### src/rtl/sd_sector_seq.sv
// sd_sector_seq
// Command sequencer placed in front of the SD SPI engine. It turns host
// requests (initialise card, read N sectors, write N sectors) into the engine's
// level-sensitive request/acknowledge protocol. A multi-sector transfer is sent
// as a series of single-sector commands, and the block address goes up by one
// for each sector.
//
// Ports
//   clk, rst_n            system clock, asynchronous active-low reset
//   start_init            host: initialise card (sampled in IDLE)
//   rd_req / wr_req       host: multi-sector read / write (sampled in IDLE)
//   req_sec[31:0]         host: starting block address, captured on accept
//   req_cnt[15:0]         host: sector count, captured on accept
//   busy                  high from accept until the done pulse
//   done                  one-cycle completion pulse
//   err                   sticky error, cleared by the next accept
//   card_ready            card initialised
//   sectors_done[15:0]    sectors completed in the current/last request
//   sd_init/sd_ren/sd_wen engine requests (at most one high at a time)
//   sec[31:0]             engine block address of the current sector
//   fifo_busy             acknowledge to engine, returns it to idle
//   init_ok/rd_ok/wr_ok   engine completions (sd_ck domain, synchronised here)
//   dbg_state[2:0]        current FSM state encoding
//
// Engine handshake:
//   The sequencer raises one request (sd_init, sd_ren or sd_wen) and holds it
//   until the matching *_ok is seen high after synchronisation. It then drops
//   the request and raises fifo_busy. fifo_busy stays high for at least
//   BUSY_HOLD cycles and, for reads and writes, until *_ok is seen low again.
//   A request and fifo_busy are never high in the same cycle.
module sd_sector_seq #(
  parameter int unsigned BUSY_HOLD   = 24,
  parameter int unsigned TIMEOUT_CYC = 24'hFF_FFFF
) (
  input  logic        clk,
  input  logic        rst_n,
  input  logic        start_init,
  input  logic        rd_req,
  input  logic        wr_req,
  input  logic [31:0] req_sec,
  input  logic [15:0] req_cnt,
  output logic        busy,
  output logic        done,
  output logic        err,
  output logic        card_ready,
  output logic [15:0] sectors_done,
  output logic        sd_init,
  output logic        sd_ren,
  output logic        sd_wen,
  output logic [31:0] sec,
  output logic        fifo_busy,
  input  logic        init_ok,
  input  logic        rd_ok,
  input  logic        wr_ok,
  output logic [2:0]  dbg_state
);

  typedef enum logic [2:0] {
    S_IDLE  = 3'd0,
    S_INIT  = 3'd1,
    S_ISSUE = 3'd2,
    S_WAIT  = 3'd3,
    S_ACK   = 3'd4,
    S_DROP  = 3'd5,
    S_NEXT  = 3'd6,
    S_FIN   = 3'd7
  } state_t;

  typedef enum logic [1:0] {
    OP_INIT = 2'd0,
    OP_RD   = 2'd1,
    OP_WR   = 2'd2
  } op_t;

  // Counter reload values. One down-counter serves both the completion
  // timeout and the fifo_busy hold time, because the two never overlap.
  localparam logic [31:0] TMO_LOAD  = 32'(TIMEOUT_CYC - 32'd1);
  localparam logic [31:0] HOLD_LOAD = 32'(BUSY_HOLD - 32'd1);

  // ---------------------------------------------------------------------------
  // Two-flop synchronisers. The *_ok inputs change on sd_ck edges.
  // ---------------------------------------------------------------------------
  logic init_ok_m, rd_ok_m, wr_ok_m;
  logic init_ok_s, rd_ok_s, wr_ok_s;

  always_ff @(posedge clk or negedge rst_n) begin
    if (!rst_n) begin
      init_ok_m <= 1'b0;
      rd_ok_m   <= 1'b0;
      wr_ok_m   <= 1'b0;
      init_ok_s <= 1'b0;
      rd_ok_s   <= 1'b0;
      wr_ok_s   <= 1'b0;
    end else begin
      init_ok_m <= init_ok;
      rd_ok_m   <= rd_ok;
      wr_ok_m   <= wr_ok;
      init_ok_s <= init_ok_m;
      rd_ok_s   <= rd_ok_m;
      wr_ok_s   <= wr_ok_m;
    end
  end

  // ---------------------------------------------------------------------------
  // State and registered outputs
  // ---------------------------------------------------------------------------
  state_t      state, state_d;
  op_t         op, op_d;
  logic [31:0] base_sec, base_sec_d;
  logic [15:0] cnt, cnt_d;
  logic [15:0] sectors_done_d;
  logic [31:0] tmr, tmr_d;
  logic        abort, abort_d;
  logic        busy_d, done_d, err_d, card_ready_d;
  logic        sd_init_d, sd_ren_d, sd_wen_d, fifo_busy_d;
  logic [31:0] sec_d;
  logic        op_ok_s;

  // Completion flag of the read/write currently being handled.
  assign op_ok_s   = (op == OP_RD) ? rd_ok_s : wr_ok_s;
  assign dbg_state = state;

  always_comb begin
    state_d        = state;
    op_d           = op;
    base_sec_d     = base_sec;
    cnt_d          = cnt;
    sectors_done_d = sectors_done;
    tmr_d          = tmr;
    abort_d        = abort;
    busy_d         = busy;
    done_d         = 1'b0;
    err_d          = err;
    card_ready_d   = card_ready;
    sd_init_d      = sd_init;
    sd_ren_d       = sd_ren;
    sd_wen_d       = sd_wen;
    sec_d          = sec;
    fifo_busy_d    = fifo_busy;

    case (state)
      S_IDLE: begin
        if (start_init) begin
          // Initialisation always reruns, even on a card that is already ready.
          op_d           = OP_INIT;
          base_sec_d     = req_sec;
          cnt_d          = req_cnt;
          busy_d         = 1'b1;
          err_d          = 1'b0;
          abort_d        = 1'b0;
          sectors_done_d = 16'd0;
          card_ready_d   = 1'b0;
          sd_init_d      = 1'b1;
          tmr_d          = TMO_LOAD;
          state_d        = S_INIT;
        end else if (rd_req || wr_req) begin
          op_d           = rd_req ? OP_RD : OP_WR;
          base_sec_d     = req_sec;
          cnt_d          = req_cnt;
          busy_d         = 1'b1;
          err_d          = 1'b0;
          abort_d        = 1'b0;
          sectors_done_d = 16'd0;
          if (!card_ready) begin
            err_d   = 1'b1;
            state_d = S_FIN;
          end else if (req_cnt == 16'd0) begin
            state_d = S_FIN;
          end else begin
            state_d = S_ISSUE;
          end
        end
      end

      S_INIT: begin
        if (init_ok_s) begin
          // init_ok stays high afterwards, so the acknowledge skips DROP.
          sd_init_d    = 1'b0;
          card_ready_d = 1'b1;
          fifo_busy_d  = 1'b1;
          tmr_d        = HOLD_LOAD;
          state_d      = S_ACK;
        end else if (tmr == 32'd0) begin
          sd_init_d   = 1'b0;
          err_d       = 1'b1;
          abort_d     = 1'b1;
          fifo_busy_d = 1'b1;
          tmr_d       = HOLD_LOAD;
          state_d     = S_ACK;
        end else begin
          tmr_d = tmr - 32'd1;
        end
      end

      S_ISSUE: begin
        // The address wraps modulo 2^32.
        sec_d    = base_sec + {16'd0, sectors_done};
        sd_ren_d = (op == OP_RD);
        sd_wen_d = (op == OP_WR);
        tmr_d    = TMO_LOAD;
        state_d  = S_WAIT;
      end

      S_WAIT: begin
        if (op_ok_s) begin
          sd_ren_d    = 1'b0;
          sd_wen_d    = 1'b0;
          fifo_busy_d = 1'b1;
          tmr_d       = HOLD_LOAD;
          state_d     = S_ACK;
        end else if (tmr == 32'd0) begin
          // Stalled engine: abort, but still send one acknowledge pulse.
          sd_ren_d    = 1'b0;
          sd_wen_d    = 1'b0;
          err_d       = 1'b1;
          abort_d     = 1'b1;
          fifo_busy_d = 1'b1;
          tmr_d       = HOLD_LOAD;
          state_d     = S_ACK;
        end else begin
          tmr_d = tmr - 32'd1;
        end
      end

      S_ACK: begin
        if (tmr == 32'd0) begin
          if (op == OP_INIT || abort) begin
            fifo_busy_d = 1'b0;
            state_d     = S_FIN;
          end else begin
            // fifo_busy stays high in DROP until the ok line is seen low.
            tmr_d   = TMO_LOAD;
            state_d = S_DROP;
          end
        end else begin
          tmr_d = tmr - 32'd1;
        end
      end

      S_DROP: begin
        if (!op_ok_s) begin
          fifo_busy_d    = 1'b0;
          sectors_done_d = sectors_done + 16'd1;
          state_d        = S_NEXT;
        end else if (tmr == 32'd0) begin
          err_d   = 1'b1;
          abort_d = 1'b1;
          tmr_d   = HOLD_LOAD;
          state_d = S_ACK;
        end else begin
          tmr_d = tmr - 32'd1;
        end
      end

      S_NEXT: begin
        if (sectors_done == cnt) begin
          state_d = S_FIN;
        end else begin
          state_d = S_ISSUE;
        end
      end

      S_FIN: begin
        done_d  = 1'b1;
        busy_d  = 1'b0;
        state_d = S_IDLE;
      end

      default: begin
        state_d = S_IDLE;
      end
    endcase
  end

  always_ff @(posedge clk or negedge rst_n) begin
    if (!rst_n) begin
      state        <= S_IDLE;
      op           <= OP_INIT;
      base_sec     <= 32'd0;
      cnt          <= 16'd0;
      sectors_done <= 16'd0;
      tmr          <= 32'd0;
      abort        <= 1'b0;
      busy         <= 1'b0;
      done         <= 1'b0;
      err          <= 1'b0;
      card_ready   <= 1'b0;
      sd_init      <= 1'b0;
      sd_ren       <= 1'b0;
      sd_wen       <= 1'b0;
      sec          <= 32'd0;
      fifo_busy    <= 1'b0;
    end else begin
      state        <= state_d;
      op           <= op_d;
      base_sec     <= base_sec_d;
      cnt          <= cnt_d;
      sectors_done <= sectors_done_d;
      tmr          <= tmr_d;
      abort        <= abort_d;
      busy         <= busy_d;
      done         <= done_d;
      err          <= err_d;
      card_ready   <= card_ready_d;
      sd_init      <= sd_init_d;
      sd_ren       <= sd_ren_d;
      sd_wen       <= sd_wen_d;
      sec          <= sec_d;
      fifo_busy    <= fifo_busy_d;
    end
  end

endmodule

### config.mk
export PLATFORM = ihp-sg13g2
export DESIGN_NAME = sd_sector_seq
export DESIGN_NICKNAME = d
export VERILOG_FILES = /design/src/rtl/sd_sector_seq.sv
export SDC_FILE = /design/constraint.sdc
export NUM_CORES = 1
export LEC_CHECK = 0
export BUFFER_PORTS_ARGS = -buffer_cell sg13g2_buf_2
export CORE_ASPECT_RATIO = 1.5
export CORE_UTILIZATION = 50
export DETAILED_ROUTE_END_ITERATION = 10
export GPL_ROUTABILITY_DRIVEN = 0
export PLACE_DENSITY_LB_ADDON = 0.3
export SYNTH_ARGS = -nofsm -noshare
export SYNTH_HDL_FRONTEND = slang
export SYNTH_SLANG_ARGS = --single-unit
export TNS_END_PERCENT = 10
### constraint.sdc
create_clock -name clk -period 2.35 [get_ports clk]
set_clock_uncertainty 0.15 [all_clocks]
set_input_delay 0.47 -clock clk [delete_from_list [all_inputs] [get_ports clk]]
set_output_delay 0.47 -clock clk [all_outputs]
set_load 0.1 [all_outputs]
# Word level (Yosys, flattened, before mapping)

Cells that the tools add are included.

Register bits: 148
Output and inout port bits: 59

Add/sub/neg operators: 3
Equality and inequality tests: 22
Muxes and demuxes: 68
Reduce and logical (&&, ||, !) cells: 24

Operators with widths:

| cell                    | count |
|---|---|
| $mux W32                | 9 |
| $pmux W32 S6            | 1 |
| $mux W16                | 5 |
| $add A32 B16 Y32        | 1 |
| $logic_not A32 Y1       | 1 |
| $pmux W16 S2            | 1 |
| $sub A32 B1 Y32 const B | 1 |
| $mux W3                 | 10 |
| $mux W1                 | 29 |
| $pmux W3 S8             | 1 |
| $add A16 B1 Y16 const B | 1 |
| $eq A16 B16 Y1          | 1 |
| $logic_not A16 Y1       | 1 |
| $ne A2 B2 Y1 const B    | 8 |
| $eq A3 B3 Y1 const B    | 4 |
| $ne A3 B3 Y1 const B    | 4 |
| $pmux W1 S4             | 3 |
| $pmux W1 S2             | 5 |
| $reduce_bool A2 Y1      | 5 |
| $reduce_and A3 Y1       | 3 |
| $mux W2                 | 4 |
| $reduce_and A2 Y1       | 4 |
| $reduce_and A4 Y1       | 2 |
| $reduce_bool A4 Y1      | 2 |
| other kinds (9)         | 11 |

# Logic depth before layout (Yosys ltp)

Depth after elaboration: 6
Gate-level depth with buffers: 14
Depth with buffers taken out: 8

# Least setup slack after synthesis

Ideal clock, no wire load.

Path kind: register to register
From: reg sectors_done[7]
To: reg sec[27]
Setup time: 0.127 ns
Data arrival time: 1.807 ns
Setup slack: 0.266 ns
Stages on the path, launching flop included: 13
Period minus slack after synthesis: 2.084 ns
Path through: dfrbpq_1 > buf_2 > xnor2_1 > nor4_1 > nand4_1 > nand2b_1 > buf_1 > o21ai_1 > and4_1 > buf_4 > buf_4 > o21ai_1 > nand3_1

Cells in the longest elaborated chain, start to end: 1

Ends and longest elaborated chain:

| element                  | RTL line | text |
|---|---|---|
| start: declaration       | 46       | `output logic [15:0] sectors_done,` |
| start signal: assignment | 298      | `sectors_done <= sectors_done_d;` |
| $add A32 B16 Y32         | 197      | `sec_d = base_sec + {16'd0, sectors_done};` |
| end signal: assignment   | 291      | `sec <= 32'd0;` |
| end signal: assignment   | 308      | `sec <= sec_d;` |
| end: declaration         | 50       | `output logic [31:0] sec,` |

No other way between the ends.
A chain may end at the register's enable or synchronous reset.

# Worst setup path in the final report

From: reg sectors_done[8]
To: reg sec[29]

Same word-level chain as after synthesis.

==> impl_metrics.xml <==
<?xml version="1.0" encoding="UTF-8"?>
<metrics>
  <group name="outcome">
    <metric name="outcome" unit="">finished with violations</metric>
    <metric name="failed_checks" unit="">max-fanout violations</metric>
  </group>
  <group name="die">
    <metric name="tap_cells" unit="">0</metric>
    <metric name="core_region_area" unit="um^2">29300</metric>
    <metric name="area_of_the_die" unit="um^2">43600</metric>
    <metric name="floorplan.initialDensity" unit="%">51.1</metric>
    <metric name="fp.dieH" unit="um">247</metric>
    <metric name="die-width" unit="um">176</metric>
    <metric name="placementRows" unit="">55</metric>
    <metric name="ios" unit="">115</metric>
  </group>
  <group name="synth">
    <metric name="synthesis.area_per_instance" unit="um^2">16.6</metric>
    <metric name="largest_family_of_logic_cells_by_synthesized_area" unit="">simple AND/OR/NAND/NOR gates</metric>
    <metric name="post_synth_instance_area" unit="um^2">15000</metric>
    <metric name="synth.lib_cells_used.distinct" unit="">36</metric>
    <metric name="ys_ff_latch" unit="">148</metric>
    <metric name="synth.mux.area_fraction" unit="%">6.05</metric>
    <metric name="syn_inst" unit="">905</metric>
    <metric name="xor_xnor_share_of_the_synthesized_area" unit="%">5.42</metric>
    <metric name="synth.yosys.seq_area_share" unit="%">48.3</metric>
    <metric name="synth_warnings" unit="">1</metric>
    <metric name="synthesis.nets" unit="">961</metric>
    <metric name="synth_flop_cell" unit="">sg13g2_dfrbpq_1</metric>
    <metric name="compound_gate_portion_of_the_synthesized_area" unit="%">12.6</metric>
    <metric name="yosys.area_share.simple" unit="%">20.6</metric>
  </group>
  <group name="critical_path">
    <metric name="rr_worst_depth" unit="">9</metric>
    <metric name="cp_max_stage_cell" unit="">sg13g2_dfrbpq_1</metric>
    <metric name="timing.critical_path.max_delay_family" unit="">simple AND/OR/NAND/NOR gates</metric>
    <metric name="cp_cell_sequence" unit="">xnor2_1 -&gt; nor4_1 -&gt; nand4_1 -&gt; nand2b_1 -&gt; o21ai_1 -&gt; and4_1 -&gt; buf_1 -&gt; or4_1 -&gt; nand3_1</metric>
    <metric name="worst_setup_path_start_kind" unit="">register</metric>
    <metric name="timing.critical_path.buf_inv" unit="">1</metric>
    <metric name="crit_path_max_incr_delay" unit="ns">0.32</metric>
    <metric name="criticalPathCategory" unit="">reg -&gt; reg</metric>
    <metric name="cell_count_along_the_critical_path" unit="">9</metric>
    <metric name="critical_path.endpoint_type" unit="">register</metric>
    <metric name="endpoint_arrival_time_on_the_critical_path" unit="ns">2.23</metric>
    <metric name="critPathMaxFanout" unit="">8</metric>
    <metric name="crit_required" unit="ns">2.44</metric>
  </group>
  <group name="power_and_ir_drop">
    <metric name="power.total" unit="mW">12.7</metric>
    <metric name="seq_power_share" unit="%">42.7</metric>
    <metric name="clkPwrFrac" unit="%">23.1</metric>
    <metric name="switching_power" unit="mW">4.34</metric>
    <metric name="power_per_cell_area" unit="nW/um^2">725</metric>
    <metric name="ir_drop_worst_case_vdd" unit="V">0.0191</metric>
    <metric name="comb_power_share" unit="%">34.2</metric>
    <metric name="switching_share" unit="%">34.3</metric>
    <metric name="p_leak" unit="nW">863</metric>
    <metric name="p_int" unit="mW">8.32</metric>
  </group>
  <group name="flow_run">
    <metric name="drv.max_cap_violation_count" unit="">0</metric>
  </group>
  <group name="min_path">
    <metric name="min_delay_path_depth" unit="">0</metric>
    <metric name="worstHoldPathType" unit="">reg -&gt; reg</metric>
  </group>
  <group name="drt">
    <metric name="via_density_per_instance" unit="">6.33</metric>
    <metric name="wl_metal4" unit="mm">1.35</metric>
    <metric name="drt-wirelength-per-cell" unit="um">26.5</metric>
    <metric name="detailroute.wirelength.metal3" unit="mm">11.6</metric>
    <metric name="metal2_length" unit="mm">16.2</metric>
    <metric name="postRouteWirelength" unit="mm">29.2</metric>
    <metric name="drt_iter0_drc" unit="">487</metric>
    <metric name="vias" unit="">6972</metric>
    <metric name="drc_errors" unit="">0</metric>
    <metric name="firstDrtPassIters" unit="">4</metric>
    <metric name="final_antenna_net_count" unit="">0</metric>
  </group>
  <group name="final_layout">
    <metric name="syn2layout_area_growth" unit="%">16.3</metric>
    <metric name="area.sequential" unit="um^2">7250</metric>
    <metric name="multi_input_comb_area" unit="um^2">6700</metric>
    <metric name="diodes" unit="">0</metric>
    <metric name="num-fill-cells" unit="">1508</metric>
    <metric name="layoutNonFillerInstCount" unit="">1101</metric>
    <metric name="layout-drive-gt1-share" unit="%">15.9</metric>
    <metric name="final_nets" unit="">1147</metric>
  </group>
  <group name="grt">
    <metric name="maximum_number_of_pins_on_one_net_before_global_route_repair" unit="">17</metric>
    <metric name="grt_pass1_vias" unit="">6816</metric>
    <metric name="wire_length_of_the_first_global_routing_pass" unit="mm">45.7</metric>
    <metric name="grt_util_all_layers" unit="%">8.99</metric>
    <metric name="globalRoute.totalOverflow" unit="">0</metric>
    <metric name="number_of_antenna_violations_at_the_first_check_in_global_routing" unit="">0</metric>
  </group>
  <group name="clock_network">
    <metric name="clock_path_buffers" unit="">3</metric>
    <metric name="post-cts-setup-buffer-count" unit="">0</metric>
    <metric name="insertion_delay" unit="ns">0.36</metric>
    <metric name="cts.repair.resized" unit="">0</metric>
    <metric name="cts_tree" unit="">done</metric>
    <metric name="tritoncts.num_buffers" unit="">49</metric>
    <metric name="cts_hold_buf" unit="">0</metric>
    <metric name="htreeDepth" unit="">5</metric>
    <metric name="numClockSinks" unit="">148</metric>
    <metric name="cts.root.buffer_cell" unit="">sg13g2_buf_8</metric>
    <metric name="clk_transition_reported_paths" unit="ns">0.02</metric>
  </group>
  <group name="placed_design">
    <metric name="io_buffer_count" unit="">114</metric>
    <metric name="number_of_instances_in_the_placed_design" unit="">1040</metric>
    <metric name="dp_hpwl" unit="mm">22.1</metric>
  </group>
  <group name="sta">
    <metric name="number_of_max_fanout_violations_in_the_final_report" unit="">1</metric>
    <metric name="final.period_utilization" unit="%">91.0</metric>
    <metric name="grt_setup_unrepaired" unit="">false</metric>
    <metric name="fmax" unit="MHz">468</metric>
    <metric name="final_max_slew_viol_count" unit="">0</metric>
    <metric name="hold_viol_final" unit="">0</metric>
    <metric name="setup_violations" unit="">0</metric>
    <metric name="max_slew.worst_pin.slew" unit="ns">0.529</metric>
    <metric name="min_period" unit="ns">2.14</metric>
    <metric name="setup_tns" unit="ns">0</metric>
    <metric name="slew_headroom" unit="%">78.9</metric>
  </group>
</metrics>
[stage by stage]
stage | setup slack [ns] | cell area, um^2 | util (%) | hold WS (ns)
floorplan | 0.266 | 15000 | - | 0.0336
global placement | 0.283 | 15900 | 54.1 | 0.0346
detailed placement | 0.273 | 15900 | 54.1 | 0.0365
CTS | 0.212 | 17500 | 59.5 | 0.0132
global route | 0.0523 | 17500 | 59.5 | 0.0109
finish | 0.211 | 17500 | 59.5 | 0.0412
[synthesized netlist by cell type (5+ instances only)]
library cell	count	area, um^2
sg13g2_a21o_1	21	267
sg13g2_a21oi_1	52	472
sg13g2_a221oi_1	7	102
sg13g2_a22oi_1	6	65.1
sg13g2_and2_1	21	191
sg13g2_and3_1	6	76.2
sg13g2_buf_1	39	283
sg13g2_buf_2	21	191
sg13g2_buf_4	8	116
sg13g2_dfrbpq_1	148	7250
sg13g2_inv_1	34	185
sg13g2_mux2_1	50	907
sg13g2_nand2_1	80	581
sg13g2_nand2b_1	9	81.6
sg13g2_nand3_1	39	354
sg13g2_nand4_1	15	163
sg13g2_nor2_1	86	624
sg13g2_nor2b_1	10	90.7
sg13g2_nor3_1	24	218
sg13g2_nor4_1	20	218
sg13g2_o21ai_1	107	971
sg13g2_or2_1	6	54.4
sg13g2_or3_1	5	63.5
sg13g2_or4_1	13	189
sg13g2_xnor2_1	29	421
sg13g2_xor2_1	27	392
[final cells by class]
type,count,share of cell area [%]
inverters,35,1.10
clock inverters,12,0.374
clock buffers,49,8.62
repair buffers,211,10.0
flip-flops and latches,148,41.5
multi-input cells,646,38.4
[cells in the final DEF, fill, tap and decap left out, types with 21 or more instances in the layout]
cell / n
sg13g2_a21o_1: 21
sg13g2_a21oi_1: 52
sg13g2_and2_1: 21
sg13g2_buf_1: 92
sg13g2_buf_2: 119
sg13g2_buf_8: 33
sg13g2_dfrbpq_1: 148
sg13g2_inv_1: 46
sg13g2_mux2_1: 50
sg13g2_nand2_1: 80
sg13g2_nand3_1: 39
sg13g2_nor2_1: 86
sg13g2_nor3_1: 24
sg13g2_o21ai_1: 107
sg13g2_xnor2_1: 29
sg13g2_xor2_1: 27
[logic make-up (layout without fill, tap and decap cells)]
family / count (synthesis) / after routing
flip-flops: 148 / 148
AND/OR/NAND/NOR: 346 / 346
multiplexers: 50 / 50
AO/OA/AOI/OAI: 194 / 194
buffers and inverters: 111 / 307
XOR/XNOR: 56 / 56
[path summary, 6_finish.rpt]
kind	startpoint	slack, ns	to
setup / recovery	sectors_done[8]	0.21	sec[29]
hold / removal	wr_ok_m	0.04	wr_ok_s
setup reg to reg	sectors_done[8]	0.21	sec[29]
hold reg to reg	wr_ok_m	0.04	wr_ok_s
max in group asynchronous	rst_n	1.17	base_sec[9]
min in group asynchronous	rst_n	0.33	rd_ok_m
[power by group through the flow]
stage	registers (mW)	logic, mW	clock network [mW]
floorplan	6.34	2.60	0
global placement	5.41	4.25	0
detailed placement	5.43	4.31	0
CTS	5.42	4.33	2.95
global route	5.52	4.70	3.08
finish	5.41	4.33	2.92
[metal layers]
metal,vias up,global-route usage [%],share of wire [%]
Metal2,3127,24.1,55
Metal3,215,12.7,40
Metal1,3630,-,-
Metal4,0,0.386,4.6
Metal5,-,0,0
[state kept, by name (all words and copies together), names as in the netlist, 2 cells and up]
name / count
base_sec: 32
sec: 32
tmr: 32
cnt: 16
sectors_done: 16
dbg_state: 3
op: 2
Note: power is estimated with default switching activity, not from simulation.
